[src/rtl/mod_demodulator_pkg.sv]
// Shared types and constants for the modulation demodulator.
package mod_demodulator_pkg;

  typedef enum logic [1:0] {
    S_IDLE,
    S_SYNC,
    S_MEASURE,
    S_LOCKED
  } state_t;

  localparam int   MOD_PRESCALE   = 4;
  localparam logic MOD_IDLE_LEVEL = 1'b1;

  function automatic int unsigned abs_diff(input int unsigned a, input int unsigned b);
    return (a > b) ? (a - b) : (b - a);
  endfunction

endpackage

[src/rtl/mod_demodulator_if.sv]
// Demodulator signal bundle: slave is the demodulator, master is whoever drives mod_in and reads status.
interface mod_demodulator_if #(
  parameter int CNT_W = 16
);
  logic             mod_in;
  logic [CNT_W-1:0] meas_cycles;
  logic [15:0]      meas_half_period;
  logic             meas_valid;
  logic             mod_locked;
  logic             mod_idle;
  logic             duty_err;

  modport master (
    output mod_in,
    input  meas_cycles, meas_half_period, meas_valid, mod_locked, mod_idle, duty_err
  );

  modport slave (
    input  mod_in,
    output meas_cycles, meas_half_period, meas_valid, mod_locked, mod_idle, duty_err
  );
endinterface

[src/rtl/mod_demodulator_sync_edge.sv]
// Input synchronizer (preset to idle level) with registered edge strobe and current synchronized level.
module mod_demodulator_sync_edge
  import mod_demodulator_pkg::*;
#(
  parameter int SYNC_STAGES = 2
) (
  input  logic clk,
  input  logic rst,
  input  logic din_i,
  output logic edge_o,
  output logic level_o
);

  logic [SYNC_STAGES-1:0] sync_q;
  logic                   lvl_q;
  logic                   edge_q;

  // lvl_q takes the new level in the same cycle edge_q fires, so level_o is the post-edge level
  always_ff @(posedge clk) begin
    if (rst) begin
      sync_q <= {SYNC_STAGES{MOD_IDLE_LEVEL}};
      lvl_q  <= MOD_IDLE_LEVEL;
      edge_q <= 1'b0;
    end else begin
      sync_q <= {sync_q[SYNC_STAGES-2:0], din_i};
      lvl_q  <= sync_q[SYNC_STAGES-1];
      edge_q <= sync_q[SYNC_STAGES-1] ^ lvl_q;
    end
  end

  assign edge_o  = edge_q;
  assign level_o = lvl_q;

endmodule

[src/rtl/mod_demodulator.sv]
// Square-wave envelope demodulator: measures mod_in half-period, reports it with lock/idle status.
// Defining MOD_DUTY_CHECK_EN adds separate high/low interval tracking driving duty_err.
module mod_demodulator
  import mod_demodulator_pkg::*;
#(
  parameter int CNT_W       = 16,
  parameter int PRESCALE    = MOD_PRESCALE,
  parameter int SYNC_STAGES = 2,
  parameter int LOCK_COUNT  = 4,
  parameter int TOL         = 1,
  parameter int TIMEOUT     = 256
) (
  input logic              clk,
  input logic              rst,
  mod_demodulator_if.slave bus
);

  localparam int               SH        = $clog2(PRESCALE);
  localparam int               MW        = $clog2(LOCK_COUNT + 1);
  localparam logic [CNT_W-1:0] CNT_MAX   = '1;
  localparam logic [CNT_W-1:0] TIMEOUT_C = CNT_W'(TIMEOUT);
  localparam logic [MW-1:0]    LOCK_C    = MW'(LOCK_COUNT);

  logic edge_det;
  logic level;

  mod_demodulator_sync_edge #(
    .SYNC_STAGES(SYNC_STAGES)
  ) u_sync_edge (
    .clk    (clk),
    .rst    (rst),
    .din_i  (bus.mod_in),
    .edge_o (edge_det),
    .level_o(level)
  );

  state_t           state_q, state_d;
  logic [CNT_W-1:0] cnt_q, cnt_d;
  logic [CNT_W-1:0] lprev_q, lprev_d;
  logic [CNT_W-1:0] meas_cycles_q, meas_cycles_d;
  logic [15:0]      hp_q, hp_d;
  logic             valid_q, valid_d;
  logic             locked_q, locked_d;
  logic             idle_q, idle_d;
  logic [MW-1:0]    match_q, match_d;
  logic [MW-1:0]    match_inc;
  logic             duty_clr;

  // Rounded division by PRESCALE, widened so the rounding add cannot wrap
  logic [CNT_W:0] rnd_sum;
  logic [CNT_W:0] rnd_quo;
  logic [32:0]    quo_w;
  logic [15:0]    hp_calc;
  logic           in_tol;
  logic           timeout;

  assign rnd_sum   = {1'b0, cnt_q} + (CNT_W+1)'(PRESCALE / 2);
  assign rnd_quo   = rnd_sum >> SH;
  assign quo_w     = 33'(rnd_quo);
  assign hp_calc   = (quo_w > 33'h0FFFF) ? 16'hFFFF : quo_w[15:0];
  assign in_tol    = abs_diff(32'(cnt_q), 32'(lprev_q)) <= 32'(TOL);
  assign timeout   = (cnt_q == TIMEOUT_C) && (state_q != S_IDLE);
  assign match_inc = match_q + MW'(1);

  // Counter holds cycles since the last edge, so at the next edge it equals the interval length
  always_comb begin
    cnt_d = cnt_q;
    if (edge_det) begin
      cnt_d = CNT_W'(1);
    end else if (cnt_q != CNT_MAX) begin
      cnt_d = cnt_q + CNT_W'(1);
    end
  end

  always_comb begin
    state_d       = state_q;
    lprev_d       = lprev_q;
    meas_cycles_d = meas_cycles_q;
    hp_d          = hp_q;
    valid_d       = 1'b0;
    locked_d      = locked_q;
    idle_d        = idle_q;
    match_d       = match_q;
    duty_clr      = 1'b0;
    if (edge_det && timeout) begin
      // An edge landing on the timeout cycle restarts acquisition as if from idle
      state_d  = S_SYNC;
      locked_d = 1'b0;
      match_d  = '0;
      duty_clr = 1'b1;
    end else if (state_q == S_IDLE) begin
      if (edge_det) begin
        state_d = S_SYNC;
        idle_d  = 1'b0;
      end
    end else if (edge_det) begin
      valid_d       = 1'b1;
      meas_cycles_d = cnt_q;
      hp_d          = hp_calc;
      lprev_d       = cnt_q;
      case (state_q)
        S_SYNC: begin
          state_d = S_MEASURE;
          match_d = MW'(1);
        end
        S_MEASURE: begin
          if (in_tol) begin
            match_d = match_inc;
            if (match_inc == LOCK_C) begin
              state_d  = S_LOCKED;
              locked_d = 1'b1;
            end
          end else begin
            match_d = MW'(1);
          end
        end
        S_LOCKED: begin
          if (!in_tol) begin
            state_d  = S_MEASURE;
            match_d  = MW'(1);
            locked_d = 1'b0;
          end
        end
        default: state_d = S_IDLE;
      endcase
    end else if (timeout) begin
      state_d  = S_IDLE;
      idle_d   = 1'b1;
      locked_d = 1'b0;
      match_d  = '0;
      duty_clr = 1'b1;
    end
  end

  always_ff @(posedge clk) begin
    if (rst) begin
      state_q       <= S_IDLE;
      cnt_q         <= '0;
      lprev_q       <= '0;
      meas_cycles_q <= '0;
      hp_q          <= '0;
      valid_q       <= 1'b0;
      locked_q      <= 1'b0;
      idle_q        <= 1'b1;
      match_q       <= '0;
    end else begin
      state_q       <= state_d;
      cnt_q         <= cnt_d;
      lprev_q       <= lprev_d;
      meas_cycles_q <= meas_cycles_d;
      hp_q          <= hp_d;
      valid_q       <= valid_d;
      locked_q      <= locked_d;
      idle_q        <= idle_d;
      match_q       <= match_d;
    end
  end

  assign bus.meas_cycles      = meas_cycles_q;
  assign bus.meas_half_period = hp_q;
  assign bus.meas_valid       = valid_q;
  assign bus.mod_locked       = locked_q;
  assign bus.mod_idle         = idle_q;

`ifdef MOD_DUTY_CHECK_EN
  logic [CNT_W-1:0] high_q, high_d;
  logic [CNT_W-1:0] low_q, low_d;
  logic             have_h_q, have_h_d;
  logic             have_l_q, have_l_d;
  logic             duty_q, duty_d;

  // level is the post-edge level, so the interval just closed had the opposite level
  always_comb begin
    high_d   = high_q;
    low_d    = low_q;
    have_h_d = have_h_q;
    have_l_d = have_l_q;
    duty_d   = duty_q;
    if (duty_clr) begin
      have_h_d = 1'b0;
      have_l_d = 1'b0;
      duty_d   = 1'b0;
    end else if (valid_d) begin
      if (!level) begin
        high_d   = cnt_q;
        have_h_d = 1'b1;
      end else begin
        low_d    = cnt_q;
        have_l_d = 1'b1;
      end
      if (have_h_d && have_l_d) begin
        duty_d = abs_diff(32'(high_d), 32'(low_d)) > 32'(TOL);
      end
    end
  end

  always_ff @(posedge clk) begin
    if (rst) begin
      high_q   <= '0;
      low_q    <= '0;
      have_h_q <= 1'b0;
      have_l_q <= 1'b0;
      duty_q   <= 1'b0;
    end else begin
      high_q   <= high_d;
      low_q    <= low_d;
      have_h_q <= have_h_d;
      have_l_q <= have_l_d;
      duty_q   <= duty_d;
    end
  end

  assign bus.duty_err = duty_q;
`else
  logic unused_level;
  logic unused_duty_clr;
  assign unused_level    = level;
  assign unused_duty_clr = duty_clr;
  assign bus.duty_err    = 1'b0;
`endif

endmodule

[src/flat_wrapper.sv]
// flat-port wrapper written by rule: the top's interface ports become plain ports
module mod_demodulator_flat import mod_demodulator_pkg::*;
#(
  parameter int CNT_W       = 16,
  parameter int PRESCALE    = MOD_PRESCALE,
  parameter int SYNC_STAGES = 2,
  parameter int LOCK_COUNT  = 4,
  parameter int TOL         = 1,
  parameter int TIMEOUT     = 256
)
  (clk, rst, bus_mod_in, bus_meas_cycles, bus_meas_half_period, bus_meas_valid, bus_mod_locked, bus_mod_idle, bus_duty_err);
  mod_demodulator_if #(.CNT_W(CNT_W)) bus_i ();
  input logic clk;
  input logic rst;
  input wire logic [$bits(bus_i.mod_in)-1:0] bus_mod_in;
  output wire logic [$bits(bus_i.meas_cycles)-1:0] bus_meas_cycles;
  output wire logic [$bits(bus_i.meas_half_period)-1:0] bus_meas_half_period;
  output wire logic [$bits(bus_i.meas_valid)-1:0] bus_meas_valid;
  output wire logic [$bits(bus_i.mod_locked)-1:0] bus_mod_locked;
  output wire logic [$bits(bus_i.mod_idle)-1:0] bus_mod_idle;
  output wire logic [$bits(bus_i.duty_err)-1:0] bus_duty_err;
  assign bus_i.mod_in = bus_mod_in;
  assign bus_meas_cycles = bus_i.meas_cycles;
  assign bus_meas_half_period = bus_i.meas_half_period;
  assign bus_meas_valid = bus_i.meas_valid;
  assign bus_mod_locked = bus_i.mod_locked;
  assign bus_mod_idle = bus_i.mod_idle;
  assign bus_duty_err = bus_i.duty_err;
  mod_demodulator #(.CNT_W(CNT_W), .PRESCALE(PRESCALE), .SYNC_STAGES(SYNC_STAGES), .LOCK_COUNT(LOCK_COUNT), .TOL(TOL), .TIMEOUT(TIMEOUT)) u_core (.clk(clk), .rst(rst), .bus(bus_i));
endmodule
[config.mk]
export PLATFORM = ihp-sg13g2
export DESIGN_NAME = mod_demodulator_flat
export DESIGN_NICKNAME = d
export VERILOG_FILES = /design/src/rtl/mod_demodulator_pkg.sv /design/src/rtl/mod_demodulator_if.sv /design/src/rtl/mod_demodulator_sync_edge.sv /design/src/rtl/mod_demodulator.sv /design/src/flat_wrapper.sv
export SDC_FILE = /design/constraint.sdc
export NUM_CORES = 1
export LEC_CHECK = 0
export BUFFER_PORTS_ARGS = -buffer_cell sg13g2_buf_4
export CAP_MARGIN = 10
export CORE_ASPECT_RATIO = 1.75
export CORE_MARGIN = 20
export CORE_UTILIZATION = 55
export CTS_CLUSTER_SIZE = 4
export DETAILED_ROUTE_END_ITERATION = 12
export GPL_ROUTABILITY_DRIVEN = 0
export PLACE_DENSITY = 0.75
export SYNTH_ARGS = -nofsm -noshare
export SYNTH_HDL_FRONTEND = slang
export SYNTH_HIERARCHICAL = 1
export SYNTH_SLANG_ARGS = --single-unit
[constraint.sdc]
create_clock -name clk -period 5.43 [get_ports clk]
set_clock_uncertainty 0.1 [all_clocks]
set_input_delay 0.543 -clock clk [delete_from_list [all_inputs] [get_ports clk]]
set_output_delay 0.543 -clock clk [all_outputs]
set_load 0.01 [all_outputs]
==> summary.md, run 1 <==
| Metric | Value |
|---|---|
| Initial DRC count | 425 |
| CTS tree | built |
| Hold WC Path Type | flip-flop to flip-flop |
| Final TNS setup | 0 ns |
| Pins over their fanout limit | 1 |
| IO buf count | 36 |
| CP required | 5.48 ns |
| Clk slew on worst S/H paths | 0.03 ns |
| Number of global-route vias before repair | 4631 |
| Synth Instances | 646 |
| Avg Inst Size Synth | 13.1 um^2 |
| Critical path depth | 13 |
| Buffers plus inverters on the worst setup path | 2 |
| DR WL/cell | 24.8 um |
| Max-slew violation count | 0 |
| Final setup vio count | 0 |
| Initial antenna violation count | 0 |
| Die width | 134 um |
| Die area | 27300 um^2 |
| Final setup margin | 2.26 ns |
| Max Cap Viol | 0 |
| Post_cts resized | 0 |
| Crit end category | flip-flop |
| Slowest stage delay, CP | 0.39 ns |
| Final hold viol count | 0 |
| Worst hold slack | 0.196 ns |
| Critical path class | flip-flop to flip-flop |
| Final WL | 18700 um |
| Crit-path slowest cell | a221oi_1 |
| Vias | 4898 |
| Status | complete, but fails checks |
| F_max | 315 MHz |
| Detail Route Antenna Nets | 0 |
| GRT busiest layer | Metal2 |
| Most frequently used flop master after synthesis | dfrbpq_1 |
| Synth top area cells | dfrbpq_1, nor2_1, nand2_1 |
| HPWL Detailed | 15200 um |
| Worst slew margin | 0.750 |
| Die Span Y | 204 um |
| Max VDD drop | 0.00163 V |
| Worst reg2reg path depth | 13 |
| DRT Pass-1 Iters | 5 |
| Worst-Margin Slew | 0.627 ns |
| GR Layer Usage Metal2 | 0.279 |
| CP max FO | 7 |
| H-Tree Depth | 4 |
| Initial core utilization | 0.572 |
| Failing checks | max-fanout violations |
| Metal3 GRT Util | 0.127 |
| Clk root buf | buf_8 |
| Hold_buf cts | 0 |
| Synth Warn # | 5 |
| Crit path time final | 3.17 ns |
| Metal4 usage | 0.00926 |
| Floorplan row count | 42 |
| Area growth, synth to finish | 19.0% |
| Seq/Total Area, Yosys | 0.342 |
| Pleak | 348 nW |
| DP Worst Slack | 2.37 ns |
| Vias per inst | 6.52 |
| Worst skew pair latency | 0.30 ns |
| Io pins | 39 |
| Fin area | 10100 um^2 |
| Diode count | 0 |
| Largest area contributor in the netlist | dfrbpq_1 |
| GRT Overall Usage | 0.0987 |
| RSZ-0062 raised after global routing | no |
| CP startpoint kind | flip-flop |
| Cell Pwr Density | 133 nW/um^2 |
| Share of layout cells above drive strength 1 | 0.0826 |
| TritonCTS Buffers | 17 |
| Final Cycle Share | 0.584 |
| Clock tree sinks | 59 |
| Commonest non-fill, non-tap cell in the layout | nor2_1 |
| Grt total ovfl | 0 |
| Synth top area share | 0.342 |
| Core Box Area | 14800 um^2 |
| CP top delay family | compound AO/OA/AOI/OAI gates |
| Final #Nets | 751 |
| Synthesized cell area | 8450 um^2 |
| Hold path depth | 1 |
| Critical path data arrival time | 3.22 ns |
| First-pass GRT wire length | 29900 um |
| Seq cells post-synth | 59 |
| Placed cell area | 9280 um^2 |
| Crit path cell chain | buf_1 -> inv_1 -> a221oi_1 -> o21ai_1 -> a21o_1 -> a221oi_1 -> nor2_2 -> mux2_1 -> o21ai_1 -> nand4_1 -> nor3_2 -> o21ai_1 -> a221oi_1 |
| Number of remaining DRC errors | 0 |
| Post-CTS setup buffer count | 0 |
| Synth cell types | 34 |
| Largest net degree at the start of global routing | 17 |
| Highest-count cells in the layout ignoring fill and taps | nor2_1, nand2_1, dfrbpq_1, tiehi, o21ai_1 |
| N_taps | 0 |
| Maximum clock path buffer count | 2 |
cell type report:
cell class / instances / area (um^2)
clock buffer: 17 / 749
fill: 783 / 4730
multi-input combinational: 507 / 5000
timing repair buffer: 73 / 791
inverter: 29 / 158
clock inverter: 5 / 27.2
tie: 61 / 443
sequential: 59 / 2890
final timing paths:
path | slack [ns] | from | to
max | 2.26 | u_core/cnt_q[2]$_SDFFE_PP0P_ | u_core/state_q[0]$_SDFFE_PP0P_
min | 0.20 | u_core/u_sync_edge/sync_q[0]$_SDFF_PP1_ | u_core/u_sync_edge/sync_q[1]$_SDFF_PP1_
max reg2reg | 2.26 | u_core/cnt_q[2]$_SDFFE_PP0P_ | u_core/state_q[0]$_SDFFE_PP0P_
min reg2reg | 0.20 | u_core/u_sync_edge/sync_q[0]$_SDFF_PP1_ | u_core/u_sync_edge/sync_q[1]$_SDFF_PP1_
kinds of logic (layout without fill, tap and decap cells):
| kind of cell | after synthesis | after routing | share of synthesized area |
|---|---|---|---|
| xor gates and xnor gates | 50 | 50 | 0.0859 |
| AOI/OAI and AO/OA | 140 | 140 | 0.170 |
| other | 3 | 61 | 0.00258 |
| buffers and inverters | 77 | 124 | 0.0642 |
| DFF | 59 | 59 | 0.342 |
| and+or+nand+nor | 310 | 310 | 0.321 |
| muxes | 7 | 7 | 0.0150 |
power breakdown:
group	switching, mW	internal (mW)
registers	0.00459	0.594
clock network	0.166	0.443
logic	0.0811	0.0524
total	0.252	1.09
routing by layer:
metal   up-vias  part of all wire  wire (um)
Metal5        -           0.00096         18
Metal2     2193              0.53       9970
Metal1     2400                 -          -
Metal4        2              0.10       1950
Metal3      303              0.36       6710
synth_stat cells, types with 20 or more instances:
library cell,number
xor2_1,20
nor2b_1,20
dfrbpq_1,59
a21oi_1,46
inv_1,29
nor2_1,83
nor3_1,27
nand2b_1,25
xnor2_1,30
nand2_1,71
buf_1,34
o21ai_1,53
registers in the layout (all words and copies together) (netlist names):
signal and cells:
u_core/u_sync_edge/edge_o 1, u_core/u_sync_edge/level_o 1, u_core/bus.meas_half_period 15, u_core/bus.meas_cycles 16
u_core/bus.mod_locked 1, u_core/bus.meas_valid 1, u_core/state_q 2, u_core/bus.mod_idle 1
u_core/u_sync_edge/sync_q 2, u_core/match_q 3, u_core/cnt_q 16
stage by stage:
stage | instances | power (mW) | utilization
3_5_place_dp | 729 | 0.731 | 0.628
5_1_grt | 751 | 1.38 | 0.680
4_1_cts | 751 | 1.34 | 0.680
6_report | 751 | 1.34 | 0.680
2_1_floorplan | 704 | 0.704 | -
3_3_place_gp | 729 | 0.729 | 0.628
Note: power is estimated with default switching activity, not from simulation.
==> inputs of run 2 (changes only) <==
==> constraint.sdc (replaced) <==
create_clock -name clk -period 3.14 [get_ports clk]
set_clock_uncertainty 0.1 [all_clocks]
set_input_delay 0.314 -clock clk [delete_from_list [all_inputs] [get_ports clk]]
set_output_delay 0.314 -clock clk [all_outputs]
set_load 0.01 [all_outputs]
==> summary.md, run 2 (synthesis results as in run 1) <==
| Metric | Value |
|---|---|
| Detail Route Antenna Nets | 0 (unchanged) |
| IO buf count | 36 (unchanged) |
| CP startpoint kind | flip-flop |
| Crit path cell chain | xor2_1 -> nor4_2 -> buf_2 -> nand4_1 -> nand2_1 -> a221oi_1 -> nor2_2 -> mux2_1 -> xnor2_1 -> or4_1 -> nor3_2 -> o21ai_1 -> a221oi_1 |
| Final Cycle Share | 0.934 (+0.350) |
| GRT busiest layer | Metal2 |
| Maximum clock path buffer count | 2 (unchanged) |
| Max Cap Viol | 0 (unchanged) |
| Hold path depth | 2 (+1) |
| Grt total ovfl | 0 (unchanged) |
| Max VDD drop | 0.00252 V (+54%) |
| Largest net degree at the start of global routing | 17 (unchanged) |
| DRT Pass-1 Iters | 5 (unchanged) |
| Max-slew violation count | 0 (unchanged) |
| Io pins | 39 (unchanged) |
| DR WL/cell | 25.8 um (+3.7%) |
| Die width | 134 um (unchanged) |
| Slowest stage delay, CP | 0.28 ns (-0.11 ns) |
| Placed cells | 738 (+1.2%) |
| CTS tree | built |
| Core Box Area | 14800 um^2 (unchanged) |
| Fin cells | 766 (+2.0%) |
| Metal3 GRT Util | 0.121 (-0.00578) |
| Share of layout cells above drive strength 1 | 0.0862 (+0.00361) |
| Final WL | 19700 um (+5.8%) |
| Critical path endpoint | u_core/state_q[0]$_SDFFE_PP0P_ |
| Commonest non-fill, non-tap cell in the layout | nor2_1 |
| Critical path data arrival time | 2.98 ns (-0.24 ns) |
| Worst reg2reg path depth | 13 (unchanged) |
| Pleak | 351 nW (+0.80%) |
| Clk root buf | buf_8 |
| DP Worst Slack | 0.223 ns (-2.15 ns) |
| Hold_buf cts | 0 (unchanged) |
| F_max | 341 MHz (+8.1%) |
| Critical path origin | u_core/bus.meas_cycles[6]$_SDFFE_PP0P_ |
| Crit path time final | 2.93 ns (-0.237 ns) |
| Final TNS setup | 0 ns (unchanged) |
| TritonCTS Buffers | 17 (unchanged) |
| CP max FO | 8 (+1) |
| Number of remaining DRC errors | 0 (unchanged) |
| Clock tree sinks | 59 (unchanged) |
| Crit end category | flip-flop |
| Final setup vio count | 0 (unchanged) |
| N_taps | 0 (unchanged) |
| Die Span Y | 204 um (unchanged) |
| Worst skew pair latency | 0.30 ns (about the same) |
| Area growth, synth to finish | 20.4% |
| Cell Pwr Density | 228 nW/um^2 (+71%) |
| Clk slew on worst S/H paths | 0.03 ns (about the same) |
| Pins over their fanout limit | 1 (unchanged) |
| Initial antenna violation count | 0 (unchanged) |
| Fin area | 10200 um^2 (+1.2%) |
| Highest-count cells in the layout ignoring fill and taps | nor2_1, nand2_1, dfrbpq_1, tiehi, o21ai_1 |
| Number of global-route vias before repair | 4559 (-1.6%) |
| Vias | 5189 (+5.9%) |
| Final #Nets | 766 (+2.0%) |
| Final setup margin | 0.207 ns (-2.05 ns) |
| Vias per inst | 6.77 (+3.9%) |
| CP dominant cell by count | a221oi_1 |
| Worst slew margin | 0.768 (+0.0182) |
| Initial DRC count | 581 (+37%) |
| GR Layer Usage Metal2 | 0.290 (+0.0113) |
| Die area | 27300 um^2 (unchanged) |
| Diode count | 0 (unchanged) |
| Floorplan row count | 42 (unchanged) |
| First-pass GRT wire length | 30300 um (+1.4%) |
| Utilization after layout | 0.688 (+0.00798) |
| CP required | 3.19 ns (-2.29 ns) |
| Initial core utilization | 0.572 (unchanged) |
| Worst r2r src | u_core/bus.meas_cycles[6]$_SDFFE_PP0P_ |
| Final hold viol count | 0 (unchanged) |
| Placed cell area | 9350 um^2 (+0.72%) |
| Critical path class | flip-flop to flip-flop |
| Status | complete, but fails checks |
| GRT Overall Usage | 0.101 (+0.00213) |
| Crit-path slowest cell | dfrbpq_1 |
| FF-to-FF setup slack | 0.21 ns (-2.05 ns) |
| Metal4 usage | 0.0153 (+0.00600) |
| Hold WC Path Type | input port to flip-flop |
| HPWL Detailed | 16000 um (+5.2%) |
| Worst-Margin Slew | 0.581 ns (-0.0457 ns) |
| Failing checks | max-fanout violations |
| FF-to-FF End | u_core/state_q[0]$_SDFFE_PP0P_ |
| H-Tree Depth | 4 (unchanged) |
==> run 2: changes by cell type in the layout (fill, tap and decap cells not counted) <==
cell     before  now
buf_1        37   49
buf_2         0    3
nand2_1      71   70
nand2_2       0    1
==> run 2: stage by stage <==
step | hold WS, ns | power, mW
after floorplan | 0.167 | 1.22
after global placement | 0.185 | 1.26
after detailed placement | 0.187 | 1.27
after CTS | 0.0978 | 2.32
after global routing | 0.110 | 2.39
final | 0.110 | 2.32
==> run 2: repair_timing <==
item / in CTS / in global routing
resized for setup: 0 / 1
setup buffers: 0 / 6
setup endpoints to repair: 0 / 4
==> run 2: how the worst min path moves through the flow <==
stage	from	slack [ns]	to
5_1_grt	bus_mod_in	0.11	u_core/u_sync_edge/sync_q[0]$_SDFF_PP1_
6_report	bus_mod_in	0.11	u_core/u_sync_edge/sync_q[0]$_SDFF_PP1_
3_5_place_dp	u_core/u_sync_edge/sync_q[0]$_SDFF_PP1_	0.19	u_core/u_sync_edge/sync_q[1]$_SDFF_PP1_
4_1_cts	bus_mod_in	0.1	u_core/u_sync_edge/sync_q[0]$_SDFF_PP1_
2_1_floorplan	u_core/match_q[2]$_SDFFE_PP0P_	0.17	u_core/match_q[2]$_SDFFE_PP0P_
3_3_place_gp	u_core/u_sync_edge/sync_q[0]$_SDFF_PP1_	0.19	u_core/u_sync_edge/sync_q[1]$_SDFF_PP1_
==> run 2: final cells by class <==
cell class                      count  area [um^2]
Inverter                           29          158
Sequential cell                    59         2890
Clock inverter                      5         27.2
Fill cell                         743         4610
Multi-Input combinational cell    507         5000
Tie cell                           61          443
Timing Repair Buffer               88          905
Clock buffer                       17          749
==> run 2: routing by layer <==
layer / wire (um) / vias to the layer above / share of wire
Metal2: 9890 / 2345 / 0.50
Metal5: 32 / - / 0.0016
Metal1: - / 2425 / -
Metal4: 2930 / 2 / 0.15
Metal3: 6870 / 417 / 0.35
==> run 2: power by group <==
part           total, mW  switching (mW)  internal, mW
sequential          1.03         0.00789          1.03
clock               1.05           0.284         0.765
combinational      0.234           0.141        0.0927
==> run 2: worst max-delay path: cells and delay by family, from the launching register on <==
kind,cells,cell delay (ns)
AO/OA/AOI/OAI,3,0.42
flip-flops,1,0.28
buffers and inverters,1,0.15
AND/OR/NAND/NOR,6,1.24
multiplexers,1,0.22
XOR/XNOR,2,0.37
==> inputs of run 3 (changes only) <==
--- a/config.mk
+++ b/config.mk
@@ -7,13 +7,13 @@
 export LEC_CHECK = 0
 export BUFFER_PORTS_ARGS = -buffer_cell sg13g2_buf_4
 export CAP_MARGIN = 10
-export CORE_ASPECT_RATIO = 1.75
+export CORE_ASPECT_RATIO = 1.1
 export CORE_MARGIN = 20
 export CORE_UTILIZATION = 55
 export CTS_CLUSTER_SIZE = 4
 export DETAILED_ROUTE_END_ITERATION = 12
 export GPL_ROUTABILITY_DRIVEN = 0
-export PLACE_DENSITY = 0.75
+export PLACE_DENSITY = 0.87
 export SYNTH_ARGS = -nofsm -noshare
 export SYNTH_HDL_FRONTEND = slang
 export SYNTH_HIERARCHICAL = 1
==> summary.md, run 3 (synthesis results as in run 1) <==
| Metric | Value |
|---|---|
| Buffers plus inverters on the worst setup path | 0 (-1) |
| Initial core utilization | 0.576 (+0.00445) |
| CP startpoint kind | flip-flop |
| Vias per inst | 6.50 (-4.1%) |
| Hold WC Path Type | input port to flip-flop |
| WL Metal2 | 9040 um (-8.6%) |
| First-pass GRT wire length | 28800 um (-4.9%) |
| Highest routed layer | Metal5 |
| Worst slew margin | 0.772 (+0.00319) |
| F_max | 340 MHz (-0.13%) |
| Floorplan row count | 33 (-21%) |
| Status | complete, but fails checks |
| CP dominant cell by count | a221oi_1 |
| FF-to-FF End | u_core/state_q[0]$_SDFFE_PP0P_ |
| Core Box Area | 14700 um^2 (-0.77%) |
| Crit end category | flip-flop |
| Vias | 4891 (-5.7%) |
| Grt total ovfl | 0 (unchanged) |
| Metal3 WL | 7380 um (+7.4%) |
| Crit-path slowest cell | nand4_1 |
| IO buf count | 36 (unchanged) |
| Diode count | 0 (unchanged) |
| Worst skew pair latency | 0.33 ns (+0.03 ns) |
| HP Start | bus_mod_in |
| DRT Pass-1 Iters | 5 (unchanged) |
| Hold EP | u_core/u_sync_edge/sync_q[0]$_SDFF_PP1_ |
| DR WL/cell | 24.2 um (-6.0%) |
| Maximum clock path buffer count | 2 (unchanged) |
| Share of layout cells above drive strength 1 | 0.0837 (-0.00250) |
| Worst reg2reg path depth | 12 (-1) |
| Crit path time final | 2.94 ns (+0.00379 ns) |
| Pleak | 360 nW (+2.8%) |
| Io pins | 39 (unchanged) |
| Critical path class | flip-flop to flip-flop |
| Worst-Margin Slew | 0.573 ns (-0.00800 ns) |
| Die Span Y | 170 um (-17%) |
| Final hold viol count | 0 (unchanged) |
| Final Cycle Share | 0.935 (+0.00121) |
| CTS tree | built |
| Crit path cell chain | xor2_1 -> nor4_1 -> nand4_1 -> nand2_1 -> a221oi_1 -> nor2_2 -> mux2_1 -> xnor2_1 -> or4_1 -> nor3_2 -> o21ai_1 -> a221oi_1 |
| Clk root buf | buf_4 |
| Max VDD drop | 0.00279 V (+11%) |
| Cell Pwr Density | 193 nW/um^2 (-15%) |
| Fin area | 9710 um^2 (-4.5%) |
| Worst hold slack | 0.0587 ns (-0.0514 ns) |
| Final TNS setup | 0 ns (unchanged) |
| Commonest non-fill, non-tap cell in the layout | nor2_1 |
| Number of remaining DRC errors | 0 (unchanged) |
| GRT Overall Usage | 0.0932 (-0.00766) |
| Hold path depth | 2 (unchanged) |
| N_taps | 0 (unchanged) |
| Pins over their fanout limit | 1 (unchanged) |
| Final #Nets | 753 (-1.7%) |
| Routed length on Metal4 | 1790 um (-39%) |
| Clk slew on worst S/H paths | 0.03 ns (about the same) |
| Failing checks | max-fanout violations |
| DP Worst Slack | 0.303 ns (+0.0794 ns) |
| Max-slew violation count | 0 (unchanged) |
| Number of global-route vias before repair | 4586 (+0.59%) |
| CP top delay family | simple AND/OR/NAND/NOR gates |
| Final WL | 18200 um (-7.6%) |
| Die width | 158 um (+18%) |
| FF-to-FF setup slack | 0.20 ns (about the same) |
| Detail Route Antenna Nets | 0 (unchanged) |
| Highest-count cells in the layout ignoring fill and taps | nor2_1, nand2_1, dfrbpq_1, tiehi, o21ai_1 |
| Final setup vio count | 0 (unchanged) |
| TritonCTS Buffers | 17 (unchanged) |
| Initial DRC count | 441 (-24%) |
| H-Tree Depth | 4 (unchanged) |
| Largest net degree at the start of global routing | 17 (unchanged) |
| Final setup margin | 0.203 ns (-0.00379 ns) |
| Initial antenna violation count | 0 (unchanged) |
| Area growth, synth to finish | 14.9% |
| CP max FO | 7 (-1) |
| Fin cells | 753 (-1.7%) |
| RSZ-0062 raised after global routing | no |
| Clock tree sinks | 59 (unchanged) |
| HPWL Detailed | 14300 um (-10%) |
| CP required | 3.22 ns (+0.03 ns) |
| Placed cell area | 9270 um^2 (-0.78%) |
| Post_cts resized | 0 (unchanged) |
| Placed cells | 728 (-1.4%) |
| Max Cap Viol | 0 (unchanged) |
| Worst r2r src | u_core/bus.meas_cycles[5]$_SDFFE_PP0P_ |
| Slowest stage delay, CP | 0.31 ns (+0.03 ns) |
| Critical path data arrival time | 3.02 ns (+0.04 ns) |
| Die area | 26900 um^2 (-1.4%) |
## run 3: report_power, final
part           switching, mW  internal [mW]  total [mW]
Clock                  0.227          0.388       0.615
Combinational          0.137         0.0905       0.227
Sequential           0.00727           1.03        1.03
## run 3: layout make-up
| class | instances | area (um^2) |
|---|---|---|
| multi-input cells | 507 | 5000 |
| fillers | 760 | 4960 |
| flip-flops and latches | 59 | 2890 |
| repair buffers | 75 | 807 |
| tie cells | 61 | 443 |
| clock buffers | 17 | 392 |
| inverters | 29 | 158 |
| clock inverters | 5 | 27.2 |
## run 3: routing by layer
layer / vias to the layer above / global-route usage
Metal1: 2390 / -
Metal2: 2183 / 0.242
Metal3: 314 / 0.135
Metal4: 4 / 0.00758
Metal5: - / 0
## run 3: how the worst max path moves through the flow
stage | cells after the start | start | slack, ns | endpoint
5_1_grt | 13 | u_core/bus.meas_cycles[10]$_SDFFE_PP0P_ | 0.03 | u_core/state_q[0]$_SDFFE_PP0P_
4_1_cts | 12 | u_core/bus.meas_cycles[5]$_SDFFE_PP0P_ | 0.27 | u_core/state_q[0]$_SDFFE_PP0P_
3_5_place_dp | 12 | u_core/bus.meas_cycles[0]$_SDFFE_PP0P_ | 0.30 | u_core/state_q[0]$_SDFFE_PP0P_
6_report | 12 | u_core/bus.meas_cycles[5]$_SDFFE_PP0P_ | 0.20 | u_core/state_q[0]$_SDFFE_PP0P_
2_1_floorplan | 14 | u_core/bus.meas_cycles[6]$_SDFFE_PP0P_ | 0.76 | u_core/state_q[0]$_SDFFE_PP0P_
3_3_place_gp | 12 | u_core/bus.meas_cycles[5]$_SDFFE_PP0P_ | 0.47 | u_core/state_q[0]$_SDFFE_PP0P_
## run 3: metrics by stage
stage | power (mW) | utilization
2_1_floorplan | 1.22 | -
3_3_place_gp | 1.25 | 0.632
3_5_place_dp | 1.26 | 0.632
4_1_cts | 1.87 | 0.661
5_1_grt | 1.94 | 0.662
6_report | 1.87 | 0.662
## run 3: repair_timing
action / 4_1_cts / 5_1_grt
hold buffers: 0 / 0
setup buffers: 0 / 3
endpoints found under the setup margin: 0 / 2
